$ cat src/rtl/gpio_irq_arbiter_if.sv
//------------------------------------------------------------------------------
// gpio_irq_arbiter_if : interrupt status/request bundle between GPIO and CPU side
// Rev 1.0
//------------------------------------------------------------------------------
`timescale 1ns/1ps
`default_nettype none

interface gpio_irq_arbiter_if #(
  parameter int PIN_COUNT = 32,
  parameter int ID_WIDTH  = 5
);
  logic [PIN_COUNT-1:0] int_status;
  logic [PIN_COUNT-1:0] irq_mask;
  logic                 irq_ack;
  logic                 irq_req;
  logic [ID_WIDTH-1:0]  irq_id;
  logic [PIN_COUNT-1:0] int_clear;
  logic                 irq_pending;
  logic                 timeout_err;
  logic                 spurious;

  modport master (
    output int_status, irq_mask, irq_ack,
    input  irq_req, irq_id, int_clear, irq_pending, timeout_err, spurious
  );

  modport slave (
    input  int_status, irq_mask, irq_ack,
    output irq_req, irq_id, int_clear, irq_pending, timeout_err, spurious
  );
endinterface

`default_nettype wire

$ cat src/rtl/gpio_irq_arbiter.sv
//------------------------------------------------------------------------------
// gpio_irq_arbiter : picks one unmasked pending GPIO interrupt, requests the CPU,
//                    and pulses the matching clear after acknowledge.
// Rev 1.0
//------------------------------------------------------------------------------
`timescale 1ns/1ps
`default_nettype none

module gpio_irq_arbiter #(
  parameter int PIN_COUNT   = 32,
  parameter int ID_WIDTH    = 5,
  parameter int RR_MODE     = 1,
  parameter int ACK_TIMEOUT = 255
) (
  input  wire logic             clk,
  input  wire logic             rst_n,
  gpio_irq_arbiter_if.slave     bus
);

  localparam int CNT_W = (ACK_TIMEOUT > 1) ? $clog2(ACK_TIMEOUT) : 1;

  typedef enum logic [1:0] {
    S_IDLE  = 2'd0,
    S_REQ   = 2'd1,
    S_CLEAR = 2'd2
  } state_e;

  state_e               state_q;
  logic                 req_q;
  logic [ID_WIDTH-1:0]  id_q;
  logic [PIN_COUNT-1:0] clr_q;
  logic                 pend_q;
  logic                 tmo_q;
  logic                 spu_q;
  logic [ID_WIDTH-1:0]  ptr_q;
  logic [CNT_W-1:0]     cnt_q;

  logic [PIN_COUNT-1:0] cand;
  logic [PIN_COUNT-1:0] above_ptr;
  logic [PIN_COUNT-1:0] cand_hi;
  logic [ID_WIDTH-1:0]  win_id;
  logic [ID_WIDTH-1:0]  next_ptr;
  logic                 withdraw;
  logic                 timeout_hit;

  function automatic logic [ID_WIDTH-1:0] lowest(input logic [PIN_COUNT-1:0] v);
    lowest = '0;
    for (int i = PIN_COUNT - 1; i >= 0; i--) begin
      if (v[i]) lowest = ID_WIDTH'(i);
    end
  endfunction

  assign cand = bus.int_status & ~bus.irq_mask;

  generate
    for (genvar g = 0; g < PIN_COUNT; g++) begin : g_above_ptr
      assign above_ptr[g] = (ID_WIDTH'(g) >= ptr_q);
    end
  endgenerate

  // Round-robin: search from the pointer upward, fall back to the lowest index to wrap.
  assign cand_hi = cand & above_ptr;
  assign win_id  = ((RR_MODE != 0) && (|cand_hi)) ? lowest(cand_hi) : lowest(cand);

  assign next_ptr    = (id_q == ID_WIDTH'(PIN_COUNT - 1)) ? '0 : id_q + ID_WIDTH'(1);
  assign withdraw    = !bus.int_status[id_q] || bus.irq_mask[id_q];
  assign timeout_hit = (ACK_TIMEOUT != 0) && (cnt_q == CNT_W'(ACK_TIMEOUT - 1));

  always_ff @(posedge clk) begin
    if (!rst_n) begin
      state_q <= S_IDLE;
      req_q   <= 1'b0;
      id_q    <= '0;
      clr_q   <= '0;
      pend_q  <= 1'b0;
      tmo_q   <= 1'b0;
      spu_q   <= 1'b0;
      ptr_q   <= '0;
      cnt_q   <= '0;
    end else begin
      pend_q <= |cand;
      clr_q  <= '0;
      tmo_q  <= 1'b0;
      spu_q  <= 1'b0;
      case (state_q)
        S_IDLE: begin
          if (|cand) begin
            id_q    <= win_id;
            req_q   <= 1'b1;
            cnt_q   <= '0;
            state_q <= S_REQ;
          end
        end
        S_REQ: begin
          // Ack wins over withdraw, which wins over timeout.
          if (bus.irq_ack) begin
            req_q   <= 1'b0;
            clr_q   <= PIN_COUNT'(1) << id_q;
            state_q <= S_CLEAR;
            if (RR_MODE != 0) ptr_q <= next_ptr;
          end else if (withdraw) begin
            req_q   <= 1'b0;
            spu_q   <= 1'b1;
            state_q <= S_IDLE;
          end else if (timeout_hit) begin
            req_q   <= 1'b0;
            tmo_q   <= 1'b1;
            state_q <= S_IDLE;
            if (RR_MODE != 0) ptr_q <= next_ptr;
          end else begin
            cnt_q <= cnt_q + CNT_W'(1);
          end
        end
        S_CLEAR: begin
          state_q <= S_IDLE;
        end
        default: begin
          state_q <= S_IDLE;
        end
      endcase
    end
  end

  assign bus.irq_req     = req_q;
  assign bus.irq_id      = id_q;
  assign bus.int_clear   = clr_q;
  assign bus.irq_pending = pend_q;
  assign bus.timeout_err = tmo_q;
  assign bus.spurious    = spu_q;

endmodule

`default_nettype wire

$ cat src/flat_wrapper.sv
// flat-port wrapper written by rule: the top's interface ports become plain ports
module gpio_irq_arbiter_flat 
#(
  parameter int PIN_COUNT   = 32,
  parameter int ID_WIDTH    = 5,
  parameter int RR_MODE     = 1,
  parameter int ACK_TIMEOUT = 255
)
  (clk, rst_n, bus_int_status, bus_irq_mask, bus_irq_ack, bus_irq_req, bus_irq_id, bus_int_clear, bus_irq_pending, bus_timeout_err, bus_spurious);
  gpio_irq_arbiter_if #(.PIN_COUNT(PIN_COUNT), .ID_WIDTH(ID_WIDTH)) bus_i ();
  input  wire logic clk;
  input  wire logic rst_n;
  input wire logic [$bits(bus_i.int_status)-1:0] bus_int_status;
  input wire logic [$bits(bus_i.irq_mask)-1:0] bus_irq_mask;
  input wire logic [$bits(bus_i.irq_ack)-1:0] bus_irq_ack;
  output wire logic [$bits(bus_i.irq_req)-1:0] bus_irq_req;
  output wire logic [$bits(bus_i.irq_id)-1:0] bus_irq_id;
  output wire logic [$bits(bus_i.int_clear)-1:0] bus_int_clear;
  output wire logic [$bits(bus_i.irq_pending)-1:0] bus_irq_pending;
  output wire logic [$bits(bus_i.timeout_err)-1:0] bus_timeout_err;
  output wire logic [$bits(bus_i.spurious)-1:0] bus_spurious;
  assign bus_i.int_status = bus_int_status;
  assign bus_i.irq_mask = bus_irq_mask;
  assign bus_i.irq_ack = bus_irq_ack;
  assign bus_irq_req = bus_i.irq_req;
  assign bus_irq_id = bus_i.irq_id;
  assign bus_int_clear = bus_i.int_clear;
  assign bus_irq_pending = bus_i.irq_pending;
  assign bus_timeout_err = bus_i.timeout_err;
  assign bus_spurious = bus_i.spurious;
  gpio_irq_arbiter #(.PIN_COUNT(PIN_COUNT), .ID_WIDTH(ID_WIDTH), .RR_MODE(RR_MODE), .ACK_TIMEOUT(ACK_TIMEOUT)) u_core (.clk(clk), .rst_n(rst_n), .bus(bus_i));
endmodule
$ cat config.mk
export PLATFORM = asap7
export DESIGN_NAME = gpio_irq_arbiter_flat
export DESIGN_NICKNAME = d
export VERILOG_FILES = /design/src/rtl/gpio_irq_arbiter_if.sv /design/src/rtl/gpio_irq_arbiter.sv /design/src/flat_wrapper.sv
export SDC_FILE = /design/constraint.sdc
export NUM_CORES = 1
export LEC_CHECK = 0
export BUFFER_PORTS_ARGS = -buffer_cell BUFx2_ASAP7_75t_R
export CAP_MARGIN = 40
export CORE_ASPECT_RATIO = 1.1
export CORE_UTILIZATION = 55
export CORNER = TC
export CTS_CLUSTER_DIAMETER = 8
export CTS_CLUSTER_SIZE = 40
export DETAILED_ROUTE_END_ITERATION = 10
export PLACE_DENSITY = 0.81
export RECOVER_POWER = 25
export SETUP_SLACK_MARGIN = 20.0
export SLEW_MARGIN = 20
export SYNTH_ARGS = -nofsm -noshare
export SYNTH_HDL_FRONTEND = slang
export SYNTH_SLANG_ARGS = --single-unit
$ cat constraint.sdc
# times in ps, capacitances in fF
create_clock -name clk -period 534 [get_ports clk]
set_clock_uncertainty 10 [all_clocks]
set_input_delay 80.1 -clock clk [delete_from_list [all_inputs] [get_ports clk]]
set_output_delay 80.1 -clock clk [all_outputs]
set_load 2 [all_outputs]
==> qor.csv, run 1 <==
metric,value,unit
status,"complete, no violations",
clock-pin slew on the worst setup and hold paths,32,ps
post-synthesis instance area,66.2,um2
Placed Cells,787,
share of cells above drive strength 1,38.8,%
Final Instance Count excl. Fillers,795,
Synth Flop Type,DFFHQNx1,
most frequent cells in the layout,"BUFx2 (107), INVx1 (105), AND3x1 (62)",
"Data arrival, critical path",499,ps
M3 WL,779,um
Die X,12.5,um
hold path startpoint,bus_irq_ack,
vias in the first global route,5335,
measured slew at the worst slew-check pin,147,ps
Power per Cell Area,4460,nW/um2
MaxCap Viol Count,0,
routed vias/inst,6.97,
ys async rst share,0,%
post-CTS sizing,0,
fin crit period,460,ps
area share of the largest cell type after synthesis,24.7,%
"setup slack, reg-to-reg",74,ps
Port Buffers,107,
GR Overflow Total,0,
CTS tree,done,
DR WL/cell,1.87,um
Setup CP Type,register to register,
Ys Warns,1,
M4 wire len,158,um
Setup crit end kind,register,
Post-DP HPWL,1210,um
detailed-route via count,5543,
antenna diode count,0,
final WL,1490,um
clk sinks,56,
Initial Utilization,56.0,%
syn_nets,686,
global-route wire length before repair,2380,um
post-route ant nets,0,
num rows,42,
CP required,573,ps
Post-CTS Setup Bufs,0,
Syn-to-layout area delta,14.9,%
hold endpoint,u_core.state_q[1],
Unique masters post-synth,37,
"Max FO, Critical Path",49,
design area,76.0,um2
hold_buf cts,0,
Final Hold Viols,0,
"commonest non-fill, non-tap cell in the layout",BUFx2,
period utilization,86.1,%
CP Launch Type,register,
RSZ-0062 raised after global routing,no,
R2R Path End,u_core.ptr_q[4],
fin nets,777,
Worst Hold Class,primary input to register,
Finished Core Util,64.3,%
register area share after synthesis,24.7,%
P_leak,65.0,nW
R2R depth,11,
Max-slew headroom,54.0,%
starting DRC count in detailed routing,127,
Max clock buf depth,2,
Initial DRT Pass Iterations,4,
CTS H-Tree Depth,2,
num ports,108,
CTS Root Cell,BUFx4,
r2r startpoint,u_core.bus.irq_id[1],
largest net degree at the start of global routing,50,
Placed Area,74.6,um2
Synth area leader,DFFHQNx1,
Setup TNS,0,ps
Final setup viols,0,
Residual DRC,0,
Die H,13.5,um
synthesized instance count,619,
worst-skew pair later-pin latency,61,ps
max-slew violation count,0,
gpl congestion,0.554,
Mean Syn Cell Area,0.107,um2
peak supply drop,0.00364,V
DIE AREA,168,um2
wl on M2,495,um
TritonCTS Buffers,5,
Area contributors post-synth,"DFFHQNx1 (25%), AND3x1 (8.2%), OA21x2 (8.0%), AND2x2 (7.1%), NAND2x1 (7.0%)",
Total GRT Usage,10.7,%
Hold Path Depth,2,
Max Clk Rate,2180,MHz
Yosys reg bits,56,
core area,118,um2
==> logic make-up after synthesis <==
family                 count (synthesis)  share of synthesized area (%)
AND/OR/NAND/NOR                      258                           35.8
AO/OA/AOI/OAI                        166                           27.8
buffers and inverters                134                           10.5
flip-flops                            56                           24.7
XOR/XNOR                               5                           1.23
==> worst max-delay path: stages (launching register included) <==
cell and delay [ps]:
DFFHQNx2 70, BUFx6f 33, AND2x2 43, AO21x1 21, OA211x2 34, AO21x1 22, AOI211x1 21, NOR3x1 31
OA21x2 33, OAI21x1 43, AND2x2 35, OA21x2 21
==> through the flow <==
step	setup WS, ps	hold WS, ps	total power [mW]
2_1_floorplan	143	41.2	0.241
5_1_grt	67.6	34.6	0.349
4_1_cts	100	35.7	0.339
3_3_place_gp	93.0	43.3	0.261
3_5_place_dp	87.2	43.5	0.263
6_report	74.3	37.5	0.339
==> per-layer routing <==
layer  part of all wire, %  vias to the layer above  GRT usage (%)
M7                       0                        -              0
M4                      11                       60           2.56
M1                       -                     2290              -
M5                     3.6                        0           2.73
M3                      52                      328           23.9
M6                       0                        0              0
M2                      33                     2865           22.5
==> state kept, by name, indices dropped and copies added, names as in the netlist <==
register                flops
u_core.bus.int_clear       32
u_core.cnt_q                8
u_core.bus.irq_id           5
u_core.ptr_q                5
u_core.state_q              2
u_core.bus.irq_pending      1
u_core.bus.irq_req          1
u_core.bus.spurious         1
u_core.bus.timeout_err      1
==> synth_stat cells, types with 12 or more instances <==
cell type and number:
AND2x2 54, AND4x1 14, BUFx2 19, OAI21x1 12, AND3x1 62, NOR2x1 25
NAND2x1 53, OR2x2 12, OA21x2 52, INVx1 104, AO21x1 40, OA211x2 26
DFFHQNx1 56, OR3x1 15
==> how the worst max path moves through the flow <==
stage                               from               to  slack, ps
floorplan               bus_irq_mask[15]  u_core.cnt_q[1]        143
global placement      bus_int_status[20]  u_core.cnt_q[2]         93
detailed placement    bus_int_status[20]  u_core.cnt_q[2]         87
CTS                 u_core.bus.irq_id[1]  u_core.cnt_q[2]        100
global route        u_core.bus.irq_id[1]  u_core.ptr_q[4]         68
finish              u_core.bus.irq_id[1]  u_core.ptr_q[4]         74
==> report_power, final <==
| part | total (mW) | leakage [nW] | internal [mW] | switching, mW |
|---|---|---|---|---|
| registers | 0.133 | 12.4 | 0.128 | 0.00522 |
| logic | 0.125 | 51.0 | 0.0597 | 0.0655 |
| clock network | 0.0810 | 1.62 | 0.0387 | 0.0423 |
| total | 0.339 | 65.0 | 0.226 | 0.113 |
==> cell type report <==
| cell class | instances | area (um2) |
|---|---|---|
| clock buffer | 6 | 0.948 |
| clock inverter | 2 | 0.452 |
| fill | 666 | 42.2 |
| tap | 84 | 2.45 |
| timing repair buffer | 112 | 8.30 |
| inverter | 106 | 4.65 |
| sequential | 56 | 16.3 |
| multi-input combinational | 429 | 42.9 |
Note: power is estimated with default switching activity, not from simulation.
==> inputs of run 2 (changes only) <==
Settings changed: PLACE_DENSITY 0.81 to 0.91.
==> qor.csv, run 2 (synthesized netlist as in run 1, its figures left out) <==
metric,value,unit
share of cells above drive strength 1,39.0,%
MaxCap Viol Count,0,
Final Power,343,uW
Die H,13.5,um
"setup slack, reg-to-reg",85,ps
P_leak,65.1,nW
most frequent cells in the layout,"BUFx2 (109), INVx1 (104), AND3x1 (62)",
core area,118,um2
global-route wire length before repair,2420,um
CP peak stage delay,83,ps
clock-pin slew on the worst setup and hold paths,31,ps
worst-skew pair later-pin latency,60,ps
gpl congestion,0.554,
Finished Core Util,64.4,%
Port Buffers,107,
post-CTS sizing,0,
CP required,571,ps
Syn-to-layout area delta,15.0,%
Setup crit end kind,register,
Residual DRC,0,
Total GRT Usage,11.0,%
r2r startpoint,u_core.bus.irq_id[1],
routed vias/inst,7.27,
peak supply drop,0.00311,V
detailed-route via count,5783,
"Max FO, Critical Path",43,
Placed Cells,787,
final WL,1520,um
DR WL/cell,1.91,um
CTS tree,done,
Setup CP Type,register to register,
CP Launch Type,register,
num rows,42,
Post-DP HPWL,1230,um
clk sinks,56,
DIE AREA,168,um2
cell with the largest stage delay on the worst path,DFFHQNx2,
Setup TNS,0,ps
Final Hold Viols,0,
status,"complete, no violations",
fillers,644,
antenna diode count,0,
hold_buf cts,0,
Setup crit start,u_core.bus.irq_id[1],
starting DRC count in detailed routing,200,
R2R Path End,u_core.cnt_q[2],
max-slew violation count,0,
RSZ-0062 raised after global routing,no,
Final setup viols,0,
Max-slew headroom,53.7,%
Max clock buf depth,2,
GR Overflow Total,0,
CTS H-Tree Depth,2,
CTS Root Cell,BUFx4,
vias in the first global route,5379,
setup slack after placement,87.1,ps
Placed Area,74.6,um2
Worst Hold Class,primary input to register,
Initial DRT Pass Iterations,3,
num ports,108,
Power per Cell Area,4510,nW/um2
Final Instance Count excl. Fillers,795,
design area,76.1,um2
Setup WS post-layout,85.1,ps
"Data arrival, critical path",486,ps
TritonCTS Buffers,5,
max FFs per register,32,
post-route ant nets,0,
largest net degree at the start of global routing,44,
CP endpoint,u_core.cnt_q[2],
fin nets,777,
R2R depth,11,
Initial Utilization,56.0,%
Post-CTS Setup Bufs,0,
Die X,12.5,um
CP Cell Sequence,BUFx6f > AND2x2 > AO21x1 > OA211x2 > AO21x1 > AOI211x1 > NOR3x1 > OA21x2 > OA211x2 > OR3x1 > AOI21x1,
period utilization,84.1,%
Max Clk Rate,2230,MHz
measured slew at the worst slew-check pin,148,ps
fin crit period,449,ps
"commonest non-fill, non-tap cell in the layout",BUFx2,
WHS,38.5,ps
-- run 2: report_power, final --
part | leakage, nW | internal [mW] | total (mW) | switching, mW
registers | 12.4 | 0.128 | 0.134 | 0.00580
clock network | 1.76 | 0.0449 | 0.0848 | 0.0399
logic | 51.0 | 0.0594 | 0.125 | 0.0652
total | 65.1 | 0.232 | 0.343 | 0.111
-- run 2: cell type report --
cell class	count	area, um2	share of cell area [%]
sequential	56	16.3	21.5
multi-input combinational	429	42.9	56.4
clock buffer	7	1.15	1.51
inverter	106	4.67	6.13
tap	84	2.45	3.22
timing repair buffer	112	8.27	10.9
clock inverter	1	0.321	0.422
-- run 2: worst min path at each step --
stage | from | to | slack, ps | cells past startpoint
final | bus_irq_ack | u_core.state_q[1] | 38 | 2
after global routing | bus_irq_ack | u_core.state_q[1] | 35 | 2
after CTS | bus_irq_ack | u_core.state_q[1] | 38 | 2
after detailed placement | u_core.cnt_q[4] | u_core.cnt_q[4] | 43 | 1
after global placement | u_core.cnt_q[4] | u_core.cnt_q[4] | 43 | 1
after floorplan | u_core.cnt_q[4] | u_core.cnt_q[4] | 41 | 1
-- run 2: critical path: cells and delay by family (launching register included) --
family                 cells  cell delay (ps)
AO/OA/AOI/OAI              7              195
AND/OR/NAND/NOR            3               96
buffers and inverters      1               42
flip-flops                 1               83
-- run 2: layer usage --
| layer | GRT usage, % | routed length (um) | vias up |
|---|---|---|---|
| M1 | - | - | 2291 |
| M2 | 22.3 | 479 | 2960 |
| M3 | 24.3 | 786 | 465 |
| M4 | 3.73 | 197 | 67 |
| M5 | 2.61 | 51 | 0 |
| M6 | 0 | 0 | 0 |
| M7 | 0 | 0 | - |
==> inputs of run 3 (changes only) <==
Settings changed: ABC_AREA from default to 1, CORE_UTILIZATION 55 to 51, PLACE_DENSITY 0.91 to 0.89.
Clock period 534 ps to 370 ps, I/O delays scaled along.
==> qor.csv, run 3 <==
metric,value,unit
Total GRT Usage,13.2,%
Syn-to-layout area delta,39.9,%
setup slack after placement,-63.6,ps
max-slew violation count,0,
CTS tree,done,
global-route wire length before repair,2900,um
Placed Cells,913,
gpl congestion,0.607,
CP required,410,ps
clk sinks,56,
synthesized instance count,596,
ys async rst share,0,%
largest net degree at the start of global routing,21,
Max clock buf depth,2,
Setup crit end kind,register,
CP peak stage delay,80,ps
starting DRC count in detailed routing,145,
register area share after synthesis,26.0,%
Synth Flop Type,DFFHQNx1,
measured slew at the worst slew-check pin,75.1,ps
Final Instance Count excl. Fillers,942,
GR Overflow Total,0,
CTS H-Tree Depth,2,
Power per Cell Area,6490,nW/um2
num rows,42,
peak supply drop,0.00552,V
antenna diode count,0,
Hold Path Depth,2,
vias in the first global route,6294,
"Data arrival, critical path",471,ps
Die X,12.6,um
register area,16.4,um2
MaxCap Viol Count,0,
Commonest cells post-synth,"INVx1 (139), DFFHQNx1 (56), NOR2x1 (56)",
Setup TNS,-799,ps
fillers,492,
Initial Utilization,52.6,%
Residual DRC,0,
Area contributors post-synth,"DFFHQNx1 (26%), INVx1 (9.7%), NOR2x1 (7.8%), NAND2x1 (6.7%), AND4x1 (5.7%)",
Setup WS post-layout,-60.3,ps
M3 WL,991,um
Port Buffers,107,
"Max FO, Critical Path",6,
P_leak,83.3,nW
most common cell in the netlist,INVx1,
Final setup viols,19,
DR WL/cell,2.01,um
cell with the largest stage delay on the worst path,DFFHQNx2,
wl on M2,513,um
hold_buf cts,0,
Finished Core Util,73.6,%
multi-input logic area,38.8,um2
status,"complete, but fails checks",
Most Frequent Cell on Critical Path,NAND2x2,
CP Launch Type,register,
worst-skew pair later-pin latency,62,ps
post-synthesis instance area,62.8,um2
Final Power,570,uW
Max Clk Rate,2320,MHz
TritonCTS Buffers,5,
post-route ant nets,0,
Setup CP Type,register to register,
core area,119,um2
"commonest non-fill, non-tap cell in the layout",BUFx3,
CP Cell Sequence,BUFx3 > AND2x4 > BUFx3 > NAND2x1 > AND5x1 > OA21x2 > OA21x2 > NOR2x2 > NOR2x2 > NAND2x2 > NAND2x2 > NAND2x2 > INVx3 > NAND2x2 > NAND2x1 > OA211x2,
Yosys reg bits,56,
syn_nets,663,
Initial DRT Pass Iterations,4,
Max-slew headroom,76.5,%
CTS Root Cell,BUFx4,
share of cells above drive strength 1,44.5,%
fin crit period,430,ps
Worst Hold Class,primary input to register,
area share of the largest cell type after synthesis,26.0,%
WHS,5.42,ps
Ys Warns,1,
routed vias/inst,6.83,
Synth area leader,DFFHQNx1,
period utilization,116,%
Post-DP HPWL,1500,um
Unique masters post-synth,33,
clock-pin slew on the worst setup and hold paths,33,ps
R2R depth,16,
failing checks,setup timing,
Final Hold Viols,0,
RSZ-0062 raised after global routing,yes,
max FFs per register,32,
M4 wire len,236,um
num ports,108,
DIE AREA,172,um2
Placed Area,84.6,um2
Die H,13.6,um
Mean Syn Cell Area,0.105,um2
most frequent cells in the layout,"BUFx3 (155), INVx1 (136), BUFx2 (107)",
fin nets,924,
detailed-route via count,6435,
design area,87.9,um2
final WL,1900,um
run 3: changes by cell type in the layout (fill, tap and decap cells not counted), moves of 17 or more:
cell | before | now
OA211x2 | 26 | 8
AOI21x1 | 5 | 23
BUFx3 | 2 | 155
INVx1 | 104 | 136
AND3x1 | 62 | 28
OA21x2 | 52 | 25
AO21x1 | 40 | 21
AND4x1 | 14 | 35
OAI21x1 | 12 | 30
NOR2x1 | 25 | 56
AND2x2 | 54 | 37
run 3: where the power goes:
part	internal, mW	leakage, nW	switching, mW
Sequential	0.186	12.5	0.00583
Combinational	0.136	69.6	0.140
Clock	0.0398	1.19	0.0626
run 3: worst max-delay path, delay by kind of cell (launching register included):
family | cells | cell delay, ps
DFF | 1 | 80
buffers and inverters | 3 | 68
AOI/OAI and AO/OA | 3 | 76
and+or+nand+nor | 10 | 181
run 3: area by class of cell:
class | count | share of cell area [%]
clock buffer | 6 | 0.813
clock inverter | 2 | 0.249
inverter | 144 | 7.42
multi-input combinational | 378 | 44.2
sequential | 56 | 18.6
tap | 84 | 2.79
timing repair buffer | 272 | 25.9
run 3: final timing paths:
check                                          start                      to  slack, ps
worst max-delay path            u_core.bus.irq_id[1]         u_core.cnt_q[4]        -60
worst min-delay path                     bus_irq_ack  u_core.bus.timeout_err          5
worst max register to register  u_core.bus.irq_id[1]         u_core.cnt_q[4]        -60
worst min register to register       u_core.cnt_q[0]         u_core.cnt_q[0]         52
run 3: kinds of logic (layout without fill, tap and decap cells):
group | Yosys count | after routing | share of synthesized area [%]
and+or+nand+nor | 235 | 238 | 35.0
buffers and inverters | 165 | 424 | 13.2
AOI/OAI and AO/OA | 136 | 136 | 24.8
DFF | 56 | 56 | 26.0
xor gates and xnor gates | 4 | 4 | 1.02
run 3: repair_timing:
action                     in CTS  in global routing
gates resized for setup         5                  4
setup buffers                  16                  3
setup endpoints to repair      20                 21
pin swaps                      10                  7
gates cloned                    3                  0
run 3: routing by layer:
layer,track usage (%),up-vias,part of all wire (%)
M7,0,-,0
M1,-,2465,-
M2,24.3,3258,27
M5,6.45,0,8.3
M4,2.96,148,12
M3,30.2,564,52
M6,0,0,0
